<file path="config.mk">
export PLATFORM = asap7
export DESIGN_NAME = vga_timing_tx
export DESIGN_NICKNAME = d
export VERILOG_FILES = /design/src/rtl/vga_timing_tx.sv
export SDC_FILE = /design/constraint.sdc
export NUM_CORES = 1
export LEC_CHECK = 0
export BUFFER_PORTS_ARGS = -buffer_cell BUFx4_ASAP7_75t_R
export CORE_ASPECT_RATIO = 0.75
export CORE_MARGIN = 1
export CORE_UTILIZATION = 33
export CORNER = TC
export DETAILED_ROUTE_END_ITERATION = 16
export PLACE_DENSITY = 0.62
export REMOVE_ABC_BUFFERS = 1
export SYNTH_ARGS = -nofsm -noshare
export SYNTH_HDL_FRONTEND = slang
export SYNTH_SLANG_ARGS = --single-unit
</file>
<file path="constraint.sdc">
# times in ps, capacitances in fF
create_clock -name CLOCK_25 -period 620 [get_ports CLOCK_25]
set_input_delay 124 -clock CLOCK_25 [delete_from_list [all_inputs] [get_ports CLOCK_25]]
set_output_delay 124 -clock CLOCK_25 [all_outputs]
set_load 0.5 [all_outputs]
</file>
<file path="src/rtl/vga_timing_tx.sv">
// vga_timing_tx: VGA raster timing with a two-stage pixel pipeline, colour bars and frame counting
module vga_timing_tx #(
  parameter int H_ACTIVE = 640,
  parameter int H_FP     = 16,
  parameter int H_SYNC   = 96,
  parameter int H_BP     = 48,
  parameter int V_ACTIVE = 480,
  parameter int V_FP     = 10,
  parameter int V_SYNC   = 2,
  parameter int V_BP     = 33
) (
  input  logic        CLOCK_25,
  input  logic        Reset,
  input  logic        PatternSel,
  input  logic [23:0] PixelData,
  output logic        PixelReq,
  output logic [9:0]  PixelX,
  output logic [9:0]  PixelY,
  output logic        VGA_CLK,
  output logic        VGA_HS,
  output logic        VGA_VS,
  output logic        VGA_BLANK_N,
  output logic [7:0]  VGA_R,
  output logic [7:0]  VGA_G,
  output logic [7:0]  VGA_B,
  output logic        FrameStart,
  output logic [15:0] FrameCount
);
  localparam logic [9:0] H_LAST = 10'(H_ACTIVE + H_FP + H_SYNC + H_BP - 1);
  localparam logic [9:0] V_LAST = 10'(V_ACTIVE + V_FP + V_SYNC + V_BP - 1);
  localparam logic [9:0] H_ACT  = 10'(H_ACTIVE);
  localparam logic [9:0] V_ACT  = 10'(V_ACTIVE);
  localparam logic [9:0] HS_ON  = 10'(H_ACTIVE + H_FP);
  localparam logic [9:0] HS_OFF = 10'(H_ACTIVE + H_FP + H_SYNC);
  localparam logic [9:0] VS_ON  = 10'(V_ACTIVE + V_FP);
  localparam logic [9:0] VS_OFF = 10'(V_ACTIVE + V_FP + V_SYNC);

  logic [9:0]  r_h, r_v, r_x1;
  logic        r_act1, r_hs1, r_vs1, r_sel1, r_fs1;
  logic        r_hs, r_vs, r_blank_n, r_fs;
  logic [23:0] r_rgb;
  logic [15:0] r_fc;
  logic        w_h_last, w_v_last, w_hs_n, w_vs_n;
  logic [9:0]  w_bar_full;
  logic [2:0]  w_bar;
  logic [23:0] w_bars, w_colour;

  assign w_h_last    = r_h == H_LAST;
  assign w_v_last    = r_v == V_LAST;
  assign w_hs_n      = !(r_h >= HS_ON && r_h < HS_OFF);
  assign w_vs_n      = !(r_v >= VS_ON && r_v < VS_OFF);
  assign PixelX      = r_h;
  assign PixelY      = r_v;
  assign PixelReq    = (r_h < H_ACT) && (r_v < V_ACT);
  assign VGA_CLK     = CLOCK_25;
  assign w_bar_full  = r_x1 / 10'd80;
  assign w_bar       = w_bar_full[2:0];
  assign w_bars      = {{8{~w_bar[0]}}, {8{~w_bar[2]}}, {8{~w_bar[1]}}};
  assign w_colour    = r_sel1 ? w_bars : PixelData;
  assign VGA_HS      = r_hs;
  assign VGA_VS      = r_vs;
  assign VGA_BLANK_N = r_blank_n;
  assign {VGA_B, VGA_G, VGA_R} = r_rgb;
  assign FrameStart  = r_fs;
  assign FrameCount  = r_fc;

  // Raster counters: h sweeps each line, v advances on every h wrap
  always_ff @(posedge CLOCK_25) begin
    if (Reset) begin
      r_h <= '0;
      r_v <= '0;
    end else begin
      r_h <= w_h_last ? '0 : r_h + 10'd1;
      if (w_h_last) r_v <= w_v_last ? '0 : r_v + 10'd1;
    end
  end

  // Stage 1: timing decoded from the counters, aligned with the upstream pixel data
  always_ff @(posedge CLOCK_25) begin
    if (Reset) begin
      r_act1 <= 1'b0;
      r_hs1  <= 1'b1;
      r_vs1  <= 1'b1;
      r_sel1 <= 1'b0;
      r_fs1  <= 1'b0;
      r_x1   <= '0;
    end else begin
      r_act1 <= PixelReq;
      r_hs1  <= w_hs_n;
      r_vs1  <= w_vs_n;
      r_sel1 <= PatternSel;
      r_fs1  <= (r_h == '0) && (r_v == '0);
      r_x1   <= r_h;
    end
  end

  // Stage 2: output pins, colour forced to black outside the visible area
  always_ff @(posedge CLOCK_25) begin
    if (Reset) begin
      r_hs      <= 1'b1;
      r_vs      <= 1'b1;
      r_blank_n <= 1'b0;
      r_rgb     <= '0;
      r_fs      <= 1'b0;
      r_fc      <= '0;
    end else begin
      r_hs      <= r_hs1;
      r_vs      <= r_vs1;
      r_blank_n <= r_act1;
      r_rgb     <= r_act1 ? w_colour : '0;
      r_fs      <= r_fs1;
      r_fc      <= r_fc + 16'(r_fs1);
    end
  end
endmodule

</file>
==> results by group, run 1 <==
Final layout
  – Final Non-Filler Cells: ~530
  – Filler cells: between 700 and 800
  – Share of layout cells above drive strength 1: 40.0%
  – Area Growth Syn to Fin: 25.1%
  – Final nets: approximately 480
  – Ant. Diodes: 0

Min path
  – Worst hold path class: register to register
  – Worst Hold End: VGA_VS$_SDFF_PP1_
  – Hold Crit Depth: 1
  – Hold Crit Start: r_vs1$_SDFF_PP1_

Clock tree
  – Clock Latency Late Sink: 63 ps
  – Clk root buf: BUFx4
  – Post-CTS setup buffers: 0
  – CTS Buf Count: 9
  – PostCTS Resize Cnt: 0
  – Maximum root-to-sink buffer count: 2
  – CTS tree: done
  – CTS H-tree depth: 3
  – Hold_buf cts: 0
  – Worst-path clk slew: 24 ps

Routing
  – First-pass detailed-route iteration total: 4
  – Routed via count: between 3,000 and 4,000
  – Routed WL: slightly below 900 um
  – M3 WL post-DR: between 300 and 400 um
  – Post-route DRC violation count: 0
  – Vias per cell: 6.09
  – M2 wire length: 381 um
  – Post-DR wirelength/cell: between 1.5 and 2 um
  – Initial drt markers: about 140
  – Post-route ant nets: 0
  – M4 Wirelength: ~93 um

Die
  – Core box area: about 140 um2
  – Die ar.: ~190 um2
  – Die W: 15.8 um
  – Die H: 12.3 um
  – Rows: 38
  – I/O pin count: between 90 and 100
  – Starting Density: 33.5%

Timing
  – Setup violations, final: 0
  – Setup TNS: 0 ps
  – Clock Skew: about 3.9 ps
  – RSZ-0062 raised after global routing: false
  – Final Max Tran Viols: 0
  – Slew @ Worst Pin: ~220 ps
  – Rel. slew slack: between 30% and 40%
  – Fin. Hold Viols: 0
  – Setup ws final: 89.5 ps

Power
  – Clock power frac: a little under two fifths
  – NetSw: roughly 0.064 mW
  – Sw Share: roughly a quarter
  – Power share of the sequential group: a little over half
  – Power Dens Cells: between 4000 and 5000 nW/um2
  – LEAKAGE: roughly 60 nW
  – Logic pwr share: 8.6%
  – Cell-internal power: 0.210 mW
  – VDD IR max: ~0.0013 V

Synthesis
  – Syn. warnings: 1
  – Seq/Total Area, Yosys: approximately 46%
  – Primary FF master, synth: DFFHQNx1
  – Post-synthesis async set-or-reset flop share: 0%
  – Cell count after synthesis: 368
  – Syn avg cell area: approximately 0.13 um2
  – Number of distinct library cells after synthesis: 28
  – Synthesized cell area: 47.1 um2
  – Post-synthesis register bit count: between 70 and 80

Worst setup path
  – CP Class: clock port to output port
  – R2R Path End: PixelY[7]$_SDFFE_PP0P_
  – Origin of the critical flop-to-flop path: PixelX[4]$_SDFF_PP0_
  – Worst EP arrival: 406 ps
  – R2R Setup Slk: roughly 270 ps
  – R2R cell count: 5
  – Startpoint Class: clock port
  – Data required, critical path: 496 ps
  – Worst-path maximum fanout: 9
  – Critical Path Sink Type: output port

Place
  – Port bufs: between 90 and 100
  – Hpwl dp: ~660 um
  – DP Worst Slack: roughly 160 ps
  – Dpl cells: between 500 and 600
  – Routability congestion estimate: roughly 0.53

Global routing
  – GRT Total Usage: 5.51%
  – Vias in the first global route: ~3,000
  – GRT Residual Overflow: 0
  – Pin count of the biggest net entering global routing: 33
  – First-pass GRT wire length: approximately 1400 um

Run status
  – Status: complete, no violations

Run
  – Max Cap Viol: 0
[worst max-delay path, stage by stage]
cell,delay [ps]
BUFx4,29
BUFx4,36
BUFx4,30
[worst max-delay path by stage]
stage	start	endpoint	slack, ps	cells past startpoint
finish	CLOCK_25	VGA_CLK	90	3
floorplan	CLOCK_25	VGA_CLK	186	0
CTS	CLOCK_25	VGA_CLK	88	3
detailed placement	CLOCK_25	VGA_CLK	164	1
global route	CLOCK_25	VGA_CLK	85	3
global placement	CLOCK_25	VGA_CLK	164	1
[metrics by stage]
stage	cell area [um2]	power [mW]	utilization, %	hold WS [ps]
final	58.9	0.273	41.9	44.0
after global routing	58.9	0.282	41.9	45.6
after CTS	58.9	0.276	41.9	44.2
after detailed placement	57.2	0.183	40.6	46.2
after global placement	57.2	0.183	40.6	46.4
after floorplan	45.5	0.167	-	45.7
[power by group through the flow]
stage	combinational (mW)	clock [mW]	sequential, mW
2_1_floorplan	0.0117	0	0.155
3_3_place_gp	0.0237	0.00328	0.156
3_5_place_dp	0.0239	0.00328	0.156
4_1_cts	0.0240	0.102	0.150
5_1_grt	0.0248	0.107	0.150
6_report	0.0236	0.100	0.150
[cell usage after synthesis (3+ instances only)]
master | n | area share [%]
AND4x1 | 9 | 2.0
BUFx2 | 17 | 2.6
DFFHQNx1 | 75 | 46
OR4x1 | 8 | 1.7
OR5x1 | 6 | 1.5
NAND2x1 | 15 | 2.8
XNOR2x1 | 4 | 1.5
AO32x1 | 10 | 2.5
INVx1 | 72 | 6.7
AND2x2 | 28 | 5.2
OR2x2 | 9 | 1.7
OR4x2 | 4 | 0.99
OR3x1 | 20 | 3.7
XOR2x2 | 3 | 1.0
OA21x2 | 19 | 4.1
NOR2x1 | 13 | 2.4
OAI21x1 | 7 | 1.7
AO21x1 | 8 | 1.5
XNOR2x2 | 8 | 2.7
AND3x1 | 23 | 4.3
[final cells by class]
class / count / area [um2] / share of cell area, %
Clock buffer: 13 / 1.50 / 2.55
Clock inverter: 4 / 0.365 / 0.619
Inverter: 72 / 3.15 / 5.35
Multi-Input combinational cell: 202 / 20.5 / 34.8
Sequential cell: 75 / 21.9 / 37.1
Tap cell: 76 / 2.22 / 3.76
Timing Repair Buffer: 91 / 9.29 / 15.8
[cell usage in the layout (no fill, tap or decap), types with 2 or more instances in the layout]
cell and n:
AND2x2 28, AND3x1 23, AND4x1 9, AO21x1 8, AO32x1 10, BUFx10 2, BUFx4 101, DFFHQNx1 75
INVx1 72, INVx5 2, NAND2x1 15, NOR2x1 13, OA211x2 2, OA21x2 19, OAI21x1 7, OR2x2 9
OR3x1 20, OR4x1 8, OR4x2 4, OR5x1 6, XNOR2x1 4, XNOR2x2 8, XOR2x2 3
[registers in the layout, summed over array words and instances (netlist names)]
register	count
r_rgb	24
FrameCount	16
PixelX	10
PixelY	10
r_x1	6
FrameStart	1
VGA_BLANK_N	1
VGA_HS	1
VGA_VS	1
r_act1	1
r_fs1	1
r_hs1	1
r_sel1	1
r_vs1	1
[routing by layer]
| metal | vias to the layer above | track usage (%) | part of all wire (%) |
|---|---|---|---|
| M1 | 1356 | - | - |
| M2 | 1646 | 13.3 | 44 |
| M3 | 190 | 9.14 | 41 |
| M6 | 0 | 0 | 0 |
| M4 | 52 | 3.06 | 11 |
| M7 | - | 0 | 0 |
| M5 | 0 | 1.85 | 4.5 |
[cells by family after synthesis]
family                   Yosys count  share of synthesized area (%)
XOR/XNOR                          15                           5.23
AND/OR/NAND/NOR                  138                           27.2
AO/OA/AOI/OAI                     48                           10.9
buffers and inverters             91                           9.94
adder cells (fa/ha/maj)            1                          0.279
flip-flops                        75                           46.5
Power figures use the tool's default switching activity.
==> run 2: changes to the inputs <==
- RECOVER_POWER: default -> 100
==> run 2 against run 1 <==
Global-route usage did not move. Largest power group unchanged. Sequential power about the same. Clock skew unchanged. Highest routed layer unchanged.
==> results by group, run 2 (same netlist as run 1, synthesis figures left out) <==
Clock tree
  – Clk root buf: BUFx4
  – CTS tree: done
  – CTS Buf Count: 9 (unchanged)
  – Maximum root-to-sink buffer count: 2 (unchanged)
  – PostCTS Resize Cnt: 0 (unchanged)
  – CTS H-tree depth: 3 (unchanged)
  – Hold_buf cts: 0 (unchanged)
  – Worst-path clk slew: 24 ps (about the same)
  – Clock Latency Late Sink: 63 ps (about the same)
  – Post-CTS setup buffers: 0 (unchanged)

Final layout
  – Area Growth Syn to Fin: 25.1% (about the same)
  – Multi-input gate area: 20.5 um2 (unchanged)
  – Share of layout cells above drive strength 1: 40.0% (unchanged)
  – Final nets: 479 (unchanged)
  – Register area: 21.9 um2 (unchanged)
  – Largest reg by FF count: r_rgb
  – Most common cell after layout, fill and taps aside: BUFx4
  – Largest register FFs: 24 (unchanged)
  – Ant. Diodes: 0 (unchanged)
  – Commonest non-fill, non-tap cells in the layout: BUFx4 (100), DFFHQNx1 (75), INVx1 (72)
  – Filler cells: 704 (+0.14%)

Global routing
  – First-pass GRT wire length: 1390 um (unchanged)
  – M3 Usage GRT: 9.14% (unchanged)
  – M4 Track Usage GR: 3.06% (unchanged)
  – GRT Total Usage: 5.51% (unchanged)
  – Pin count of the biggest net entering global routing: 33 (unchanged)
  – Top Usage Layer GRT: M2
  – Vias in the first global route: 3,043 (unchanged)
  – Global Route M2 Usage: 13.3% (unchanged)
  – GRT Residual Overflow: 0 (unchanged)

Routing
  – Routed WL: 873 um (unchanged)
  – Post-DR wirelength/cell: 1.64 um (unchanged)
  – Post-route ant nets: 0 (unchanged)
  – Post-route DRC violation count: 0 (unchanged)
  – Vias per cell: 6.09 (unchanged)
  – Initial drt markers: 143 (unchanged)
  – Routed via count: 3,244 (unchanged)
  – First-pass detailed-route iteration total: 4 (unchanged)

Timing
  – Clock Skew: 3.95 ps (unchanged)
  – Slew @ Worst Pin: 225 ps (+0.548 ps)
  – Setup TNS: 0 ps (unchanged)
  – Setup violations, final: 0 (unchanged)
  – Setup ws final: 89.5 ps (unchanged)
  – Fin. Hold Viols: 0 (unchanged)
  – RSZ-0062 raised after global routing: false
  – Rel. slew slack: 29.8% (-0.17 points)
  – Final Max Tran Viols: 0 (unchanged)

Worst setup path
  – Worst-path maximum fanout: 9 (unchanged)
  – Data required, critical path: 496 ps (about the same)
  – Startpoint Class: clock port
  – Worst EP arrival: 406 ps (about the same)
  – Critical Path Sink Type: output port
  – CP Class: clock port to output port

Die
  – Core box area: 141 um2 (unchanged)
  – I/O pin count: 93 (unchanged)
  – Die W: 15.8 um (unchanged)
  – Die H: 12.3 um (unchanged)
  – Starting Density: 33.5% (unchanged)
  – Die ar.: 195 um2 (unchanged)
  – Rows: 38 (unchanged)

Power
  – Clock power frac: 36.7% (about the same)
  – NetSw: 0.0636 mW (about the same)
  – LEAKAGE: 60.7 nW (about the same)
  – VDD IR max: 0.00128 V (about the same)
  – Logic pwr share: 8.6% (about the same)
  – Power Dens Cells: 4640 nW/um2 (about the same)
  – Cell-internal power: 0.210 mW (about the same)
  – Sw Share: 23.3% (about the same)
  – Power share of the sequential group: 54.7% (about the same)

Place
  – DP Worst Slack: 164 ps (unchanged)
  – Routability congestion estimate: 0.531 (unchanged)
  – Port bufs: 92 (unchanged)
  – Hpwl dp: 660 um (unchanged)

Run status
  – Status: complete, no violations

Run
  – Max Cap Viol: 0 (unchanged)

Min path
  – Worst hold path class: register to register
run 2: final timing paths:
check | startpoint | end | slack [ps] | depth (start not counted)
hold / removal | r_vs1$_SDFF_PP1_ | VGA_VS$_SDFF_PP1_ | 44 | 1
setup / recovery | CLOCK_25 | VGA_CLK | 90 | 3
hold reg to reg | r_vs1$_SDFF_PP1_ | VGA_VS$_SDFF_PP1_ | 44 | 1
setup reg to reg | PixelX[4]$_SDFF_PP0_ | PixelY[7]$_SDFFE_PP0P_ | 272 | 5
run 2: final cells by class:
class	count	share of cell area [%]
sequential	75	37.1
multi-input combinational	202	34.9
timing repair buffer	91	15.7
inverter	72	5.35
tap	76	3.76
clock buffer	13	2.55
clock inverter	4	0.619
run 2: worst max-delay path, stage by stage:
cell and delay [ps]:
BUFx4 29, BUFx4 36, BUFx4 30
run 2: per-stage QoR:
| stage | hold WS (ps) | util [%] | area, um2 | instances | total power, mW |
|---|---|---|---|---|---|
| 6_report | 44.0 | 41.8 | 58.9 | 533 | 0.273 |
| 4_1_cts | 44.2 | 41.9 | 58.9 | 533 | 0.276 |
| 2_1_floorplan | 45.7 | - | 45.5 | 349 | 0.167 |
| 3_3_place_gp | 46.4 | 40.6 | 57.2 | 517 | 0.183 |
| 5_1_grt | 45.6 | 41.8 | 58.9 | 533 | 0.282 |
| 3_5_place_dp | 46.2 | 40.6 | 57.2 | 517 | 0.183 |
run 2: metal layers:
layer,part of all wire [%],routed length (um)
M4,11,93
M5,4.5,39
M3,41,358
M6,0,0
M7,0,0
M2,44,381
run 2: power groups by stage:
| stage | sequential [mW] | combinational (mW) | clock, mW |
|---|---|---|---|
| after floorplan | 0.155 | 0.0117 | 0 |
| after global placement | 0.156 | 0.0237 | 0.00328 |
| after detailed placement | 0.156 | 0.0239 | 0.00328 |
| after CTS | 0.150 | 0.0240 | 0.102 |
| after global routing | 0.150 | 0.0247 | 0.107 |
| final | 0.150 | 0.0235 | 0.100 |
==> run 3: changes to the inputs <==
- CTS_BUF_LIST: default -> BUFx2_ASAP7_75t_R
==> run 3 against run 2 <==
Worst setup slack better by 39 ps. Combinational power barely moved. Critical path type unchanged. Count of clock-buffer cells in the layout did not move. Largest power group unchanged. Via count increased by 1.2%. Worst hold slack lost 1.6 ps. Register-to-register slack worse by 4 ps. First-iteration DRC count grew 8.4%.
==> results by group, run 3 (same netlist as run 1, synthesis figures left out) <==
Timing
  – Setup violations, final: 0 (unchanged)
  – Fin. Hold Viols: 0 (unchanged)
  – Worst hold margin: 42.4 ps (-1.60 ps)
  – Setup TNS: 0 ps (unchanged)
  – Rel. slew slack: 29.9% (+0.059 points)
  – Final Max Tran Viols: 0 (unchanged)
  – RSZ-0062 raised after global routing: false
  – Slew @ Worst Pin: 224 ps (-0.190 ps)
  – Clock Skew: 6.59 ps (+2.64 ps)

Routing
  – Post-route ant nets: 0 (unchanged)
  – M3 WL post-DR: 364 um (+1.7%)
  – Post-route DRC violation count: 0 (unchanged)
  – Post-DR wirelength/cell: 1.64 um (+0.31%)
  – M4 Wirelength: 94 um (+1.1%)
  – Initial drt markers: 155 (+8.4%)
  – Vias per cell: 6.13 (+0.79%)
  – Routed via count: 3,282 (+1.2%)
  – Routed WL: 879 um (+0.69%)
  – First-pass detailed-route iteration total: 3 (-1)
  – M2 wire length: 380 um (-0.26%)

Final layout
  – Largest reg by FF count: r_rgb
  – Commonest non-fill, non-tap cells in the layout: BUFx4 (91), DFFHQNx1 (75), INVx1 (72)
  – Final nets: 482 (+0.63%)
  – Ant. Diodes: 0 (unchanged)
  – Most common cell after layout, fill and taps aside: BUFx4
  – Area Growth Syn to Fin: 24.1%
  – Share of layout cells above drive strength 1: 40.3% (+0.26 points)
  – Largest register FFs: 24 (unchanged)
  – Filler cells: 712 (+1.1%)

Global routing
  – GRT Residual Overflow: 0 (unchanged)
  – GRT Total Usage: 5.58% (+0.069 points)
  – Pin count of the biggest net entering global routing: 33 (unchanged)
  – First-pass GRT wire length: 1400 um (+0.65%)
  – Vias in the first global route: 3,104 (+2.0%)

Clock tree
  – Clock Latency Late Sink: 81 ps (+18 ps)
  – PostCTS Resize Cnt: 0 (unchanged)
  – Worst-path clk slew: 36 ps (+12 ps)
  – CTS tree: done
  – Post-CTS setup buffers: 0 (unchanged)
  – Hold_buf cts: 0 (unchanged)

Worst setup path
  – R2R cell count: 5 (unchanged)
  – Startpoint Class: clock port
  – Data required, critical path: 496 ps (about the same)
  – Critical Path Sink Type: output port
  – Worst-path maximum fanout: 2 (-7)
  – CP Class: clock port to output port
  – Worst EP arrival: 367 ps (-39 ps)

Run status
  – Status: complete, no violations

Place
  – Port bufs: 92 (unchanged)
  – Hpwl dp: 660 um (unchanged)
  – Routability congestion estimate: 0.531 (unchanged)

Die
  – Die ar.: 195 um2 (unchanged)
  – Die W: 15.8 um (unchanged)
  – Core box area: 141 um2 (unchanged)
  – Rows: 38 (unchanged)
  – Die H: 12.3 um (unchanged)
  – I/O pin count: 93 (unchanged)
  – Starting Density: 33.5% (unchanged)

Power
  – Power Dens Cells: 4290 nW/um2 (-7.6%)
  – VDD IR max: 0.00106 V (-18%)
  – LEAKAGE: 59.8 nW (-1.5%)

Run
  – Max Cap Viol: 0 (unchanged)

Min path
  – Hold Crit Depth: 1 (unchanged)
  – Worst hold path class: register to register
==> run 3: metrics by stage <==
step / std cells / util, % / instance area, um2 / total power [mW] / setup slack [ps]
2_1_floorplan: 349 / - / 45.5 / 0.167 / 186
3_3_place_gp: 517 / 40.6 / 57.2 / 0.183 / 164
3_5_place_dp: 517 / 40.6 / 57.2 / 0.183 / 164
4_1_cts: 535 / 41.5 / 58.5 / 0.252 / 128
5_1_grt: 535 / 41.5 / 58.4 / 0.258 / 127
6_report: 535 / 41.5 / 58.4 / 0.250 / 129
==> run 3: critical path: stages <==
cell and delay, ps:
BUFx2 15, BUFx2 18, BUFx4 24
==> run 3: power breakdown <==
part,switching (mW),internal (mW)
clock network,0.0520,0.0257
registers,0.00292,0.146
logic,0.00784,0.0156
==> run 3: final cells by class <==
class                           count  area, um2  share of cell area (%)
Sequential cell                    75       21.9                    37.4
Timing Repair Buffer               91       9.26                    15.8
Clock inverter                      6      0.423                   0.724
Tap cell                           76       2.22                    3.79
Inverter                           72       3.15                    5.39
Multi-Input combinational cell    202       20.5                    35.1
Clock buffer                       13      0.977                    1.67
==> run 3: per-layer routing <==
metal	share of wire [%]	global-route usage (%)
M7	0	0
M6	0	0
M5	4.4	2.19
M4	11	3.16
M3	41	9.22
M2	43	13.1
==> run 3: path summary, 6_finish.rpt <==
check	startpoint	to	slack, ps
worst min-delay path	r_vs1$_SDFF_PP1_	VGA_VS$_SDFF_PP1_	42
worst max register to register	PixelX[4]$_SDFF_PP0_	PixelY[7]$_SDFFE_PP0P_	268
worst min register to register	r_vs1$_SDFF_PP1_	VGA_VS$_SDFF_PP1_	42
worst max-delay path	CLOCK_25	VGA_CLK	129
